===== src/rtl/alu_arb_pkg.sv =====
// Shared definitions for the ALU arbiter: opcode encodings, FSM states and
// the opcode legality check used at grant time.
package alu_arb_pkg;

  localparam logic [3:0] OP_AND    = 4'b0000;
  localparam logic [3:0] OP_XOR    = 4'b0001;
  localparam logic [3:0] OP_OR     = 4'b0010;
  localparam logic [3:0] OP_NOTB   = 4'b0011;
  localparam logic [3:0] OP_ADD_NB = 4'b0100;
  localparam logic [3:0] OP_ADD    = 4'b0101;
  localparam logic [3:0] OP_SUB    = 4'b0110;
  localparam logic [3:0] OP_ADD_C  = 4'b0111;
  localparam logic [3:0] OP_ASR    = 4'b1000;

  typedef enum logic [1:0] {
    IDLE = 2'd0,
    EXEC = 2'd1,
    RESP = 2'd2
  } state_t;

  function automatic logic is_legal_op(input logic [3:0] op);
    case (op)
      OP_AND, OP_XOR, OP_OR, OP_NOTB, OP_ADD_NB,
      OP_ADD, OP_SUB, OP_ADD_C, OP_ASR: is_legal_op = 1'b1;
      default:                          is_legal_op = 1'b0;
    endcase
  endfunction

endpackage


===== src/rtl/rr_arbiter.sv =====
// Combinational round-robin arbiter: the winner is the first requesting index
// strictly after ptr, wrapping back to index 0.
module rr_arbiter #(
  parameter int N  = 2,
  parameter int IW = (N > 1) ? $clog2(N) : 1
) (
  input  logic [N-1:0]  req,
  input  logic [IW-1:0] ptr,
  output logic [N-1:0]  gnt,
  output logic [IW-1:0] gnt_idx
);

  logic [N-1:0] above_ptr;
  logic [N-1:0] hi_req;
  logic [N-1:0] cand;

  generate
    for (genvar gi = 0; gi < N; gi++) begin : g_mask
      assign above_ptr[gi] = (gi > int'(ptr));
    end
  endgenerate

  // Requests above the pointer take priority; otherwise wrap to the full set.
  assign hi_req = req & above_ptr;
  assign cand   = (|hi_req) ? hi_req : req;
  assign gnt    = cand & (~cand + N'(1));

  always_comb begin
    gnt_idx = '0;
    for (int i = 0; i < N; i++) begin
      if (gnt[i]) gnt_idx = IW'(i);
    end
  end

endmodule


===== src/rtl/alu_arbiter.sv =====
// Shares one external combinational ALU among NREQ requesters: round-robin
// grant, registered operands, one op in flight, tagged valid/ready response.
module alu_arbiter
  import alu_arb_pkg::*;
#(
  parameter int NREQ    = 2,
  parameter int ALU_LAT = 1,
  localparam int IDW    = (NREQ > 1) ? $clog2(NREQ) : 1
) (
  input  logic            clk,
  input  logic            rst,
  input  logic [NREQ-1:0] req_valid,
  output logic [NREQ-1:0] req_ready,
  input  logic [NREQ*4-1:0] req_op,
  input  logic [NREQ*4-1:0] req_a,
  input  logic [NREQ*4-1:0] req_b,
  output logic [3:0]      alu_a,
  output logic [3:0]      alu_b,
  output logic [3:0]      alu_s,
  input  logic [3:0]      alu_y,
  input  logic            alu_z,
  input  logic            alu_v,
  output logic            rsp_valid,
  input  logic            rsp_ready,
  output logic [IDW-1:0]  rsp_id,
  output logic [3:0]      rsp_y,
  output logic            rsp_z,
  output logic            rsp_v,
  output logic            rsp_err
);

  localparam int CW = 3;

  state_t          state_reg, state_next;
  logic [IDW-1:0]  ptr_reg;
  logic [CW-1:0]   cnt_reg;
  logic [3:0]      alu_a_reg, alu_b_reg, alu_s_reg;
  logic [IDW-1:0]  rsp_id_reg;
  logic [3:0]      rsp_y_reg;
  logic            rsp_z_reg, rsp_v_reg, rsp_err_reg;

  logic [NREQ-1:0] gnt;
  logic [IDW-1:0]  gnt_idx;
  logic [3:0]      op_arr [NREQ];
  logic [3:0]      a_arr  [NREQ];
  logic [3:0]      b_arr  [NREQ];
  logic [3:0]      sel_op, sel_a, sel_b;
  logic            accept, sel_legal, lat_done;

  generate
    for (genvar gi = 0; gi < NREQ; gi++) begin : g_slice
      assign op_arr[gi] = req_op[4*gi +: 4];
      assign a_arr[gi]  = req_a[4*gi +: 4];
      assign b_arr[gi]  = req_b[4*gi +: 4];
    end
  endgenerate

  rr_arbiter #(.N(NREQ), .IW(IDW)) u_rr (
    .req     (req_valid),
    .ptr     (ptr_reg),
    .gnt     (gnt),
    .gnt_idx (gnt_idx)
  );

  assign sel_op    = op_arr[gnt_idx];
  assign sel_a     = a_arr[gnt_idx];
  assign sel_b     = b_arr[gnt_idx];
  assign sel_legal = is_legal_op(sel_op);

  always_ff @(posedge clk) begin
    if (rst) state_reg <= IDLE;
    else     state_reg <= state_next;
  end

  always_comb begin
    state_next = state_reg;
    req_ready  = '0;
    accept     = 1'b0;
    lat_done   = 1'b0;
    case (state_reg)
      IDLE: begin
        if (|req_valid) begin
          req_ready  = gnt;
          accept     = 1'b1;
          state_next = sel_legal ? EXEC : RESP;
        end
      end
      EXEC: begin
        if (cnt_reg == CW'(ALU_LAT - 1)) begin
          lat_done   = 1'b1;
          state_next = RESP;
        end
      end
      RESP: begin
        if (rsp_ready) state_next = IDLE;
      end
      default: state_next = IDLE;
    endcase
  end

  always_ff @(posedge clk) begin
    if (rst) begin
      ptr_reg     <= IDW'(NREQ - 1);
      cnt_reg     <= '0;
      alu_a_reg   <= '0;
      alu_b_reg   <= '0;
      alu_s_reg   <= '0;
      rsp_id_reg  <= '0;
      rsp_y_reg   <= '0;
      rsp_z_reg   <= 1'b0;
      rsp_v_reg   <= 1'b0;
      rsp_err_reg <= 1'b0;
    end else begin
      if (accept) begin
        ptr_reg    <= gnt_idx;
        rsp_id_reg <= gnt_idx;
        if (sel_legal) begin
          alu_a_reg <= sel_a;
          alu_b_reg <= sel_b;
          alu_s_reg <= sel_op;
          cnt_reg   <= '0;
        end else begin
          // Illegal ops bypass the ALU; its operand registers keep the last op.
          rsp_y_reg   <= '0;
          rsp_z_reg   <= 1'b0;
          rsp_v_reg   <= 1'b0;
          rsp_err_reg <= 1'b1;
        end
      end
      if (state_reg == EXEC) cnt_reg <= cnt_reg + CW'(1);
      if (lat_done) begin
        rsp_y_reg   <= alu_y;
        rsp_z_reg   <= alu_z;
        rsp_v_reg   <= alu_v;
        rsp_err_reg <= 1'b0;
      end
    end
  end

  assign alu_a     = alu_a_reg;
  assign alu_b     = alu_b_reg;
  assign alu_s     = alu_s_reg;
  assign rsp_valid = (state_reg == RESP);
  assign rsp_id    = rsp_id_reg;
  assign rsp_y     = rsp_y_reg;
  assign rsp_z     = rsp_z_reg;
  assign rsp_v     = rsp_v_reg;
  assign rsp_err   = rsp_err_reg;

endmodule

===== config.mk =====
export PLATFORM = ihp-sg13g2
export DESIGN_NAME = alu_arbiter
export DESIGN_NICKNAME = d
export VERILOG_FILES = /design/src/rtl/alu_arb_pkg.sv /design/src/rtl/rr_arbiter.sv /design/src/rtl/alu_arbiter.sv
export SDC_FILE = /design/constraint.sdc
export NUM_CORES = 1
export LEC_CHECK = 0
export ABC_CLOCK_PERIOD_IN_PS = 1100
export CAP_MARGIN = 20
export CORE_UTILIZATION = 55
export CTS_CLUSTER_SIZE = 7
export DETAILED_ROUTE_END_ITERATION = 8
export DONT_BUFFER_PORTS = 1
export GPL_ROUTABILITY_DRIVEN = 0
export HOLD_SLACK_MARGIN = 0.05
export PLACE_DENSITY = 0.86
export SKIP_CTS_REPAIR_TIMING = 1
export SYNTH_ARGS = -nofsm -noshare
export SYNTH_HDL_FRONTEND = slang
export SYNTH_HIERARCHICAL = 1
export SYNTH_SLANG_ARGS = --single-unit

===== constraint.sdc =====
create_clock -name clk -period 1.1 [get_ports clk]
set_clock_uncertainty 0.05 [all_clocks]
set_input_delay 0.055 -clock clk [delete_from_list [all_inputs] [get_ports clk]]
set_output_delay 0.055 -clock clk [all_outputs]
set_load 0.02 [all_outputs]

Word level (Yosys, flattened, before mapping). Memories as Yosys holds them, arrays and structs flattened. Index checks and enable logic that the tools add are counted.

$lt $le $gt $ge: 2. Add/subtract/negate cells: 2. Equal/unequal tests: 6. Reductions and logical operators: 13. Bitwise logic cells: 5. Muxes and demuxes: 32.

Operators by type and width (count): two-way mux 4 bit (12); two-way mux 2 bit (7); two-way mux 1 bit (9); two-way mux 3 bit (3); AND reduction 2 bit (4); case mux 2 bit (3 select lines) (1); nonzero test 2 bit (3); OR reduction 2 bit (3); bitwise AND 2 bit (2); inequality test 2 x 1 -> 1 bit, second input constant (2); inequality test 2 bit, second input constant (2); adder 3 x 1 -> 3 bit, second input constant (1); zero test 3 bit (1); AND reduction 3 bit (1); adder 2 x 1 -> 2 bit, second input constant (1); equality test 2 x 1 -> 1 bit, second input constant (1); equality test 2 bit, second input constant (1); >= comparator 2 bit, second input constant (1); zero test 2 bit (1); NOT 1 -> 2 bit (1); NOT 2 bit (1); > comparator 1 bit, first input constant (1); NOT 1 bit (1).

Bits in read-only memories: 16. Register bits after elaboration: 26. Word-level logic and storage cells: 72. Input bits: 35. Output and inout port bits: 23. Memories kept: 1.

Memories: (name not given) (words 16, width 1, read ports 1, clocked after Yosys merged registers in 0, wr ports 0, line alu_arb_pkg.sv:22) `case (op)`.

Logic depth before layout (Yosys ltp). Gate-level depths: netlist of run 1. An unclocked memory read counts as a cell.

Depth in word-level cells: 16. Gate-level depth with buffers: 9. Mapped depth without buffers: 6.

Cells and area by module. Netlist of run 1, hierarchy kept.

Modules (own cells, without submodules): alu_arbiter (cells an instance 152, sequential area each 1273.7 um^2, area an instance 2563.7 um^2, times used 1); rr_arbiter (cells an instance 5, sequential area each 0.0 um^2, area an instance 39.9 um^2, times used 1).

Worst setup path after synthesis of run 1. Ideal clock, no wire load.

Path kind: register -> register. Start: register ptr_reg. End: register cnt_reg[2]. Required time: 0.912 ns. Stages on the path, launching flop included: 8. Setup slack: -0.041 ns. Data arrival time: 0.952 ns. Period minus slack after synthesis: 1.141 ns. Buffers on the path: 2. Library setup time: 0.138 ns. Cell sequence: dfrbpq_1 a21oi_1 buf_8 nand2b_1 a221oi_1 buf_4 o21ai_1 a221oi_1.

Cells in the longest elaborated chain, start to end: 15.

RTL lines: start, declared (line alu_arbiter.sv:35) `logic [IDW-1:0] ptr_reg;`; start signal, assigned (line alu_arbiter.sv:103) `ptr_reg <= IDW'(NREQ - 1);`; start signal, assigned (line alu_arbiter.sv:115) `ptr_reg <= gnt_idx;`; > comparator 1 bit (*) (line rr_arbiter.sv:19) `assign above_ptr[gi] = (gi > int'(ptr));`; bitwise AND 2 bit (*) (line rr_arbiter.sv:24) `assign hi_req = req & above_ptr;`; OR reduction 2 bit (line rr_arbiter.sv:25) `assign cand = (|hi_req) ? hi_req : req;`; two-way mux 2 bit (*) (line rr_arbiter.sv:25); NOT 2 bit (line rr_arbiter.sv:26) `assign gnt = cand & (~cand + N'(1));`; adder 2 x 1 -> 2 bit (line rr_arbiter.sv:26); bitwise AND 2 bit (*) (line rr_arbiter.sv:26); two-way mux 1 bit (*) (line rr_arbiter.sv:31) `if (gnt[i]) gnt_idx = IW'(i);`; net gnt_idx (line alu_arbiter.sv:43) `logic [IDW-1:0] gnt_idx;`; NOT 1 -> 2 bit (not written as such) (*) (line alu_arbiter.sv:65) `assign sel_op = op_arr[gnt_idx];`; two-way mux 4 bit (not written as such) (*) (3 in series) (line alu_arbiter.sv:65); memory (16 x 1 bit) (*); nonzero test 2 bit (no line) (*); AND reduction 2 bit (no line) (*); end signal, assigned (line alu_arbiter.sv:130) `if (state_reg == EXEC) cnt_reg <= cnt_reg + CW'(1);`; end, declared (line alu_arbiter.sv:36) `logic [CW-1:0] cnt_reg;`.

The timed path passes the listed nets; every way through them passes the cells marked *. The select of a mux whose other input is x is not followed. A chain may end at the register's enable or synchronous reset.

Final worst setup path of run 1. Same ends and word-level chain as after synthesis.

==> qor.txt, run 1 <==
Sw frac - 22.68%
Pint - 1.674 mW
Initial DRC count - 106
FF-to-FF path depth - 7
Remaining DRCs - 0
Hold Path Origin - rst
Tcrit/Tclk final - 117.3%
Syn avg cell area - 16.58 um2
Tap cell instance count - 0
Worst relative slew slack - 91.23%
Period minus WS final - 1.290 ns
Metal3 wire length - 2149 um
Fmax - 775.0 MHz
FF-to-FF Start - ptr_reg$_SDFFE_PP1P_
GR Overflow Total - 0
Full die area - 10780 um2
Die width - 103.8 um
CTS H-tree lvls - 2
Status - finished with violations
CP startpoint kind - flop
Synth top area share - 48.92%
Slowest stage delay, CP - 0.21 ns
Post-Synthesis Cells - 157
Synth unique cells - 24
WS Path Type - flop to flop
DRT Metal2 WL - 3257 um
Antenna violations before repair - 0
Failing checks - negative hold slack, negative setup slack
Setup TNS - -3.521 ns
CTS Buf Count - 5
Io pins - 58
Area leader, netlist - dfrbpq_1
Final instance area - 3061 um2
Antenna-violating nets left - 0
CP max FO - 8
Via/cell ratio - 5.882
DR WL/cell - 27.06 um
Placed Area - 2816 um2
Setup slack, reg-to-reg - -0.19 ns
Vias in the first global route - 1155
Required time of the worst setup path - 1.11 ns
Worst path slowest cell - dfrbpq_2
Fraction of power consumed by sequential logic - 67.9%
Max-slew violation count - 0
Max-fanout violation count - 0
Hold endpoint - state_reg[0]$_SDFFE_PP0P_
CTS clock-pin slew for the worst setup and hold paths - 0.08 ns
Warning count from the yosys run - 4
Max Root-Sink Buffers - 2
Top Metal Used - Metal4
Critical path arrival - 1.30 ns
Clk network pwr share - 14.2%
CTS tree - built
LEAKAGE - 97.75 nW
Largest net degree at the start of global routing - 21
Root buf cell - buf_2
Area delta synth->final - 17.56%
Sequential fraction of the synthesis area - 48.92%
Top cells by count, synth - dfrbpq_1, o21ai_1, a21oi_1
Min-Delay Path Depth - 1
Rows - 17
Endpoints failing setup - 24
Crit path cell chain - a21oi_2 -> buf_1 -> nor2b_1 -> a221oi_1 -> buf_4 -> o21ai_1 -> a221oi_1
Worst-Margin Slew - 0.2200 ns
1st-pass router iterations - 4
Total global-route track usage - 7.301%
Ys flop type - dfrbpq_1
Most used cell, CP - a221oi_1
Crit end category - flop
Synth top area cells - dfrbpq_1, mux2_1, o21ai_1
Ant diodes - 0
WL Metal4 - 303 um
Min Hold Slack - -0.1562 ns
Post-Synthesis Cell Area - 2604 um2
Layout net count - 245
Share of layout cells above drive strength 1 - 9.005%
Total of max-cap violations - 0
Core ar. - 4380 um2
Dpl hpwl - 4572 um
I/O Buffers - 0
Final worst slack - -0.1903 ns
Clock Latency Late Sink - 0.20 ns
Logic pwr share - 17.9%
Net Sw Power - 0.4912 mW
Clock Sinks - 26
P per Cell Area - 707.5 nW/um2
Via count - 1241
Min-Delay Path Class - input port to flop
VDD IR max - 11230 uV
Count leader, synth - dfrbpq_1
RSZ-0062 raised after global routing - true
Worst R2R End - cnt_reg[2]$_SDFFE_PP0P_
Yosys reg bits - 26
Final hold violation count - 18
Chip Height - 103.8 um
Initial Utilization - 59.44%
First-pass GRT wire length - 8229 um
Final WL - 5710 um
[cell families (layout without fill, tap and decap cells)]
kind of cell	after synthesis	count (layout)	synth area share, %
other cells	1	26	0.2787
flops	26	26	48.92
simple gates	50	50	18.12
buf+inv	23	52	7.875
compound gates	46	46	17.14
mux	11	11	7.666
[layer usage]
layer	GRT usage [%]	vias to the layer above
Metal1	-	639
Metal2	20.78	549
Metal3	9.703	53
Metal4	0.2263	0
Metal5	0	-
[power by group through the flow]
stage	Sequential (mW)	Clock [mW]	Combinational, mW
2_1_floorplan	1.48	0	0.287
3_3_place_gp	1.50	0	0.324
3_5_place_dp	1.50	0	0.343
4_1_cts	1.47	0.317	0.345
5_1_grt	1.47	0.359	0.427
6_report	1.47	0.308	0.387
[stage by stage]
stage / utilization, % / instances / setup WS [ns] / power [mW]
final: 69.88 / 211 / -0.1903 / 2.166
after CTS: 65.74 / 198 / -0.2116 / 2.135
after global routing: 69.88 / 211 / -0.2896 / 2.259
after detailed placement: 64.29 / 190 / -0.1718 / 1.846
after global placement: 64.29 / 190 / -0.02472 / 1.822
after floorplan: - / 182 / 0.009285 / 1.768
[worst max-delay path by stage]
stage                                    start  cells past startpoint  slack [ns]                      end
after floorplan           ptr_reg$_SDFFE_PP1P_                      7       0.009  cnt_reg[2]$_SDFFE_PP0P_
after global placement    ptr_reg$_SDFFE_PP1P_                      8       -0.02    alu_s[0]$_SDFFE_PP0P_
after detailed placement  ptr_reg$_SDFFE_PP1P_                      8       -0.17    alu_b[1]$_SDFFE_PP0P_
after CTS                 ptr_reg$_SDFFE_PP1P_                      8       -0.21    alu_a[0]$_SDFFE_PP0P_
after global routing      ptr_reg$_SDFFE_PP1P_                      7       -0.29  cnt_reg[2]$_SDFFE_PP0P_
final                     ptr_reg$_SDFFE_PP1P_                      7       -0.19  cnt_reg[2]$_SDFFE_PP0P_
[layout by cell type (no fill, tap or decap)]
master	netlist	final
a22oi_1	1	1
dlygate4sd3_1	0	7
buf_2	2	8
dfrbpq_1	26	25
or3_1	1	1
inv_1	12	14
nor2_1	5	5
or2_1	1	1
nor2b_1	5	4
tiehi	1	26
nor3_1	1	1
mux2_1	11	11
nand2_1	13	13
a21o_2	1	1
a221oi_1	4	4
nor2b_2	0	1
and2_1	5	4
o21ai_1	22	22
and2_2	0	1
nand2b_1	5	4
nor4_2	0	1
buf_4	1	3
nand3b_1	12	12
buf_1	5	20
dfrbpq_2	0	1
a21oi_1	18	17
nand2_2	1	1
nand2b_2	0	1
a21oi_2	0	1
[critical path, delay by kind of cell, from the launching register on]
kind,cells,cell delay [ns]
flops,1,0.21
buf+inv,2,0.27
compound gates,4,0.54
simple gates,1,0.08
[cell type report]
type                    count  area (um2)
inverters                  12       65.32
flip-flops and latches     26        1276
repair buffers             32       323.0
multi-input cells         107        1145
clock inverters             2       10.89
clock buffers               6       52.62
fillers                   209        1319
tie cells                  26       188.7
No activity file was read; power rests on OpenSTA's default activity.
==> run 2: changes to the inputs <==
--- a/config.mk
+++ b/config.mk
@@ -5,6 +5,7 @@
 export SDC_FILE = /design/constraint.sdc
 export NUM_CORES = 1
 export LEC_CHECK = 0
+export ABC_AREA = 1
 export ABC_CLOCK_PERIOD_IN_PS = 1100
 export CAP_MARGIN = 20
 export CORE_UTILIZATION = 55
==> qor.txt, run 2 <==
Full die area - 10850 um2 (was 10780 um2)
GRT Metal2 Usage - 19.61% (was 20.78%)
LEAKAGE - 99.12 nW (was 97.75 nW)
Root buf cell - buf_2 (unchanged)
Fraction of power consumed by sequential logic - 67.5% (was 67.9%)
Multi-input gate area - 1194 um2 (was 1145 um2)
Min Hold Slack - -0.1521 ns (was -0.1562 ns)
Crit path buf inv count - 3 (was 2)
VDD IR max - 7841 uV (was 11230 uV)
Worst-Margin Slew - 0.2032 ns (was 0.2200 ns)
Register area - 1276 um2 (unchanged)
Post-Synthesis Cells - 163 (was 157)
Total of max-cap violations - 0 (unchanged)
Number of fill cells - 212 (was 209)
GR Overflow Total - 0 (unchanged)
Net Sw Power - 0.5079 mW (was 0.4912 mW)
Synth unique cells - 22 (was 24)
Dpl hpwl - 4209 um (was 4572 um)
Area leader, netlist - dfrbpq_1 (unchanged)
Final worst slack - -0.2023 ns (was -0.1903 ns)
Chip Height - 104.2 um (was 103.8 um)
CTS H-tree lvls - 2 (unchanged)
Via count - 1193 (was 1241)
Tap cell instance count - 0 (unchanged)
Worst relative slew slack - 91.90% (was 91.23%)
1st-pass router iterations - 4 (unchanged)
CP max FO - 5 (was 8)
Io pins - 58 (unchanged)
Core ar. - 4411 um2 (was 4380 um2)
Layout net count - 248 (was 245)
Antenna-violating nets left - 0 (unchanged)
CTS Buf Count - 5 (unchanged)
CTS clock-pin slew for the worst setup and hold paths - 0.08 ns (about the same)
Yosys reg bits - 26 (unchanged)
Rows - 17 (unchanged)
P per Cell Area - 704.7 nW/um2 (was 707.5 nW/um2)
Max-fanout violation count - 0 (unchanged)
Post-place setup slack - -0.1054 ns (was -0.1718 ns)
Busiest grt layer - Metal2 (unchanged)
Initial Utilization - 59.65% (was 59.44%)
Final WL - 5248 um (was 5710 um)
Initial DRC count - 86 (was 106)
FF-to-FF path depth - 10 (was 7)
Die width - 104.2 um (was 103.8 um)
Top cells by count, synth - dfrbpq_1, a21oi_1, nand2_1 (was dfrbpq_1, o21ai_1, a21oi_1)
Pint - 1.667 mW (was 1.674 mW)
Setup slack, reg-to-reg - -0.20 ns (was -0.19 ns)
CP startpoint kind - flop (unchanged)
Most common cell after layout, fill and taps aside - tiehi (unchanged)
DR WL/cell - 24.64 um (was 27.06 um)
Metal3 Use GR - 9.222% (was 9.703%)
First-pass GRT wire length - 7876 um (was 8229 um)
Min-Delay Path Class - input port to flop (unchanged)
Worst R2R End - alu_s[0]$_SDFFE_PP0P_ (was cnt_reg[2]$_SDFFE_PP0P_)
Share of layout cells above drive strength 1 - 32.39% (was 9.005%)
Via/cell ratio - 5.601 (was 5.882)
Worst path slowest cell - dfrbpq_2 (unchanged)
Clock Latency Late Sink - 0.20 ns (about the same)
Total global-route track usage - 6.864% (was 7.301%)
CTS tree - built (unchanged)
Remaining DRCs - 0 (unchanged)
Sw frac - 23.35% (was 22.68%)
Metal4 Resource Use GR - 0% (was 0.2263%)
Synth top area share - 48.41% (was 48.92%)
Final hold violation count - 23 (was 18)
RSZ-0062 raised after global routing - true (unchanged)
Hold Path Origin - rst (unchanged)
Sequential fraction of the synthesis area - 48.41% (was 48.92%)
Slowest stage delay, CP - 0.21 ns (about the same)
Hold endpoint - state_reg[1]$_SDFFE_PP0P_ (was state_reg[0]$_SDFFE_PP0P_)
Count leader, synth - dfrbpq_1 (unchanged)
Antenna violations before repair - 0 (unchanged)
Required time of the worst setup path - 1.14 ns (was 1.11 ns)
Core Util, Final - 69.97% (was 69.88%)
Area delta synth->final - 17.31% (was 17.56%)
Largest net degree at the start of global routing - 25 (was 21)
Clk network pwr share - 13.3% (was 14.2%)
Ys flop type - dfrbpq_1 (unchanged)
Crit end category - flop (unchanged)
Status - finished with violations (unchanged)
Warning count from the yosys run - 4 (unchanged)
Delay-heaviest family, CP - compound AO/OA/AOI/OAI gates (unchanged)
Critical path arrival - 1.35 ns (was 1.30 ns)
Placed Cells - 199 (was 190)
Logic pwr share - 19.2% (was 17.9%)
Tcrit/Tclk final - 118.4% (was 117.3%)
Clock Sinks - 26 (unchanged)
Fmax - 767.9 MHz (was 775.0 MHz)
Period minus WS final - 1.302 ns (was 1.290 ns)
Syn avg cell area - 16.14 um2 (was 16.58 um2)
Failing checks - negative hold slack, negative setup slack (unchanged)
Endpoints failing setup - 24 (unchanged)
Setup TNS - -3.985 ns (was -3.521 ns)
Min-Delay Path Depth - 1 (unchanged)
Synth top area cells - dfrbpq_1, a21oi_2, a21oi_1 (was dfrbpq_1, mux2_1, o21ai_1)
Most frequent cells in the layout - tiehi, dfrbpq_1, a21oi_1 (was tiehi, dfrbpq_1, o21ai_1, buf_1, a21oi_1)
Layout Cells excl Fill - 213 (was 211)
Vias in the first global route - 1156 (was 1155)
Most used cell, CP - nand2_2 (was a221oi_1)
Crit path cell chain - a21oi_2 -> inv_2 -> o21ai_1 -> nand2_2 -> nand2_2 -> nand2_2 -> buf_2 -> buf_1 -> a21oi_2 -> nor2_1 (was a21oi_2 -> buf_1 -> nor2b_1 -> a221oi_1 -> buf_4 -> o21ai_1 -> a221oi_1)
FF-to-FF Start - ptr_reg$_SDFFE_PP1P_ (unchanged)
I/O Buffers - 0 (unchanged)
Max-slew violation count - 0 (unchanged)
Post-Synthesis Cell Area - 2631 um2 (was 2604 um2)
Ant diodes - 0 (unchanged)
WS Path Type - flop to flop (unchanged)
Max Root-Sink Buffers - 2 (unchanged)
[run 2: worst register-to-register path, stage delays in order (launching register included)]
cell and delay (ns):
dfrbpq_2 0.21, a21oi_2 0.11, inv_2 0.08, o21ai_1 0.19, nand2_2 0.11, nand2_2 0.04
nand2_2 0.11, buf_2 0.11, buf_1 0.08, a21oi_2 0.06, nor2_1 0.04
[run 2: routing by layer]
metal	routed length (um)	vias to the layer above
Metal1	-	627
Metal2	2968	516
Metal3	1998	48
Metal5	12	-
Metal4	270	2
[run 2: cell families after synthesis]
logic type             after synthesis  synth area share, %
AO/OA/AOI/OAI                       40                16.48
multiplexers                         1               0.7586
other                                1               0.2759
AND/OR/NAND/NOR                     75                26.41
buffers and inverters               20                7.655
flip-flops                          26                48.41
[run 2: worst max-delay path by stage]
stage,startpoint,to,slack (ns),cells past startpoint
final,ptr_reg$_SDFFE_PP1P_,alu_s[0]$_SDFFE_PP0P_,-0.20,10
after global routing,ptr_reg$_SDFFE_PP1P_,alu_s[0]$_SDFFE_PP0P_,-0.31,10
after CTS,ptr_reg$_SDFFE_PP1P_,cnt_reg[0]$_SDFFE_PP0P_,-0.14,11
after detailed placement,ptr_reg$_SDFFE_PP1P_,rsp_err$_SDFFE_PP0P_,-0.11,10
after global placement,ptr_reg$_SDFFE_PP1P_,alu_s[2]$_SDFFE_PP0P_,-0.04,9
after floorplan,ptr_reg$_SDFFE_PP1P_,alu_a[0]$_SDFFE_PP0P_,-0.03,8
[run 2: metrics by stage]
| step | power, mW | instance area [um2] |
|---|---|---|
| floorplan | 1.765 | 2821 |
| global placement | 1.848 | 2908 |
| detailed placement | 1.865 | 2908 |
| CTS | 2.143 | 2965 |
| global route | 2.278 | 3086 |
| finish | 2.175 | 3086 |
[run 2: area by class of cell]
class,instances,area share [%]
sequential,26,41.33
multi-input combinational,116,38.68
timing repair buffer,25,8.583
tie,26,6.114
inverter,13,3.469
clock buffer,5,1.470
clock inverter,2,0.3527
[run 2: power groups by stage]
stage                     combinational (mW)  clock [mW]  sequential, mW
after CTS                              0.366       0.307            1.47
after floorplan                        0.283           0            1.48
final                                  0.417       0.290            1.47
after global routing                   0.458       0.348            1.47
after detailed placement               0.365           0            1.50
after global placement                 0.352           0            1.50
==> run 3: changes to the inputs <==
--- a/config.mk
+++ b/config.mk
@@ -14,7 +14,7 @@
 export DONT_BUFFER_PORTS = 1
 export GPL_ROUTABILITY_DRIVEN = 0
 export HOLD_SLACK_MARGIN = 0.05
-export PLACE_DENSITY = 0.86
+export PLACE_DENSITY = 0.8
 export SKIP_CTS_REPAIR_TIMING = 1
 export SYNTH_ARGS = -nofsm -noshare
 export SYNTH_HDL_FRONTEND = slang
==> qor.txt, run 3 (synthesis results as in run 2) <==
Status - finished with violations (unchanged)
Failing checks - negative hold slack, negative setup slack (unchanged)
Crit path buf inv count - 3 (unchanged)
Final hold violation count - 23 (unchanged)
Layout net count - 249 (was 248)
CTS clock-pin slew for the worst setup and hold paths - 0.09 ns (was 0.08 ns)
Initial Utilization - 59.65% (unchanged)
Placed Cells - 201 (was 199)
Register area - 1276 um2 (unchanged)
Via count - 1150 (was 1193)
Setup TNS - -1.727 ns (was -3.985 ns)
Clock Latency Late Sink - 0.22 ns (was 0.20 ns)
GR Overflow Total - 0 (unchanged)
Max-slew violation count - 0 (unchanged)
Overall power - 2.199 mW (was 2.175 mW)
Clock Sinks - 26 (unchanged)
Worst path slowest cell - dfrbpq_2 (unchanged)
Area delta synth->final - 18.34% (was 17.31%)
Delay-heaviest family, CP - buffers and inverters (was compound AO/OA/AOI/OAI gates)
Antenna violations before repair - 0 (unchanged)
Crit end category - flop (unchanged)
RSZ-0062 raised after global routing - true (unchanged)
VDD IR max - 4517 uV (was 7841 uV)
Chip Height - 104.2 um (unchanged)
Critical path arrival - 1.26 ns (was 1.35 ns)
CTS Buf Count - 5 (unchanged)
Tcrit/Tclk final - 110.2% (was 118.4%)
WS Path Type - flop to flop (unchanged)
Remaining DRCs - 0 (unchanged)
Antenna-violating nets left - 0 (unchanged)
Root buf cell - buf_2 (unchanged)
I/O Buffers - 0 (unchanged)
LEAKAGE - 94.99 nW (was 99.12 nW)
Min-Delay Path Class - input port to flop (unchanged)
Required time of the worst setup path - 1.15 ns (was 1.14 ns)
Max Root-Sink Buffers - 2 (unchanged)
Most common cell after layout, fill and taps aside - tiehi (unchanged)
Total global-route track usage - 6.670% (was 6.864%)
Slowest stage delay, CP - 0.21 ns (about the same)
Ant diodes - 0 (unchanged)
Final worst slack - -0.1123 ns (was -0.2023 ns)
Number of fill cells - 222 (was 212)
Tap cell instance count - 0 (unchanged)
1st-pass router iterations - 4 (unchanged)
Initial DRC count - 49 (was 86)
CP startpoint kind - flop (unchanged)
Via/cell ratio - 5.349 (was 5.601)
Fmax - 824.8 MHz (was 767.9 MHz)
Post-place setup slack - -0.08096 ns (was -0.1054 ns)
Min Hold Slack - -0.1752 ns (was -0.1521 ns)
Rows - 17 (unchanged)
CP max FO - 8 (was 5)
Worst-Margin Slew - 0.1989 ns (was 0.2032 ns)
Total of max-cap violations - 0 (unchanged)
CTS H-tree lvls - 2 (unchanged)
DR WL/cell - 23.94 um (was 24.64 um)
Period minus WS final - 1.212 ns (was 1.302 ns)
Layout Cells excl Fill - 215 (was 213)
Max-fanout violation count - 0 (unchanged)
Io pins - 58 (unchanged)
Multi-input gate area - 1190 um2 (was 1194 um2)
Core ar. - 4411 um2 (unchanged)
Share of layout cells above drive strength 1 - 32.09% (was 32.39%)
Worst relative slew slack - 92.07% (was 91.90%)
Dpl hpwl - 4088 um (was 4209 um)
Die width - 104.2 um (unchanged)
First-pass GRT wire length - 7574 um (was 7876 um)
Final WL - 5147 um (was 5248 um)
Endpoints failing setup - 24 (unchanged)
Largest net degree at the start of global routing - 25 (unchanged)
Crit path cell chain - a21oi_2 -> buf_1 -> mux2_2 -> nand2_2 -> nand2_2 -> inv_4 -> buf_8 -> nand2b_1 -> a21oi_2 (was a21oi_2 -> inv_2 -> o21ai_1 -> nand2_2 -> nand2_2 -> nand2_2 -> buf_2 -> buf_1 -> a21oi_2 -> nor2_1)
Most frequent cells in the layout - tiehi, dfrbpq_1, a21oi_1, buf_1, nand2_2 (was tiehi, dfrbpq_1, a21oi_1)
CTS tree - built (unchanged)
P per Cell Area - 706.4 nW/um2 (was 704.7 nW/um2)
Full die area - 10850 um2 (unchanged)
Vias in the first global route - 1137 (was 1156)
-- run 3: cell count changes in the layout (fill, tap and decap cells not counted), moves of 2 or more --
cell     delta
a21oi_1     +2
a21oi_2     -2
buf_1       +2
nor2_1      -2
nor2_2      +2
-- run 3: area by class of cell --
cell class                 count  area share [%]
sequential                    26           40.97
multi-input combinational    116           38.23
timing repair buffer          26           9.033
tie                           26           6.061
inverter                      13           3.671
clock buffer                   6           1.690
clock inverter                 2          0.3497
-- run 3: worst register-to-register path, delay by kind of cell, from the launching register on --
kind / cells / stage delay (ns)
AO/OA/AOI/OAI: 2 / 0.17
buffers and inverters: 3 / 0.25
flip-flops: 1 / 0.21
multiplexers: 1 / 0.21
AND/OR/NAND/NOR: 3 / 0.21
-- run 3: per-layer routing --
layer   share of wire [%]  GRT usage [%]  vias to the layer above  wire (um)
Metal1                  -              -                      630          -
Metal2                 58          18.30                      492       2970
Metal3                 39          9.525                       28       2023
Metal4                3.0              0                        0        153
Metal5                  0              0                        -          0
-- run 3: final timing paths --
| path | startpoint | to | slack, ns | cells after the start |
|---|---|---|---|---|
| worst max-delay path | ptr_reg$_SDFFE_PP1P_ | alu_a[1]$_SDFFE_PP0P_ | -0.11 | 9 |
| worst max register to register | ptr_reg$_SDFFE_PP1P_ | alu_a[1]$_SDFFE_PP0P_ | -0.11 | 9 |
| worst min-delay path | rst | alu_b[2]$_SDFFE_PP0P_ | -0.18 | 1 |
| worst min register to register | cnt_reg[0]$_SDFFE_PP0P_ | cnt_reg[0]$_SDFFE_PP0P_ | 0.28 | 1 |
-- run 3: power by group --
| group | internal [mW] | switching [mW] | total (mW) |
|---|---|---|---|
| Combinational | 0.195 | 0.228 | 0.422 |
| Sequential | 1.38 | 0.0855 | 1.47 |
| Clock | 0.107 | 0.202 | 0.309 |
| Total | 1.68 | 0.515 | 2.20 |
-- run 3: through the flow --
stage               utilization, %  instance area, um2
floorplan                        -                2821
detailed placement           66.19                2919
global placement             66.19                2919
finish                       70.59                3114
CTS                          67.63                2983
global route                 70.59                3114
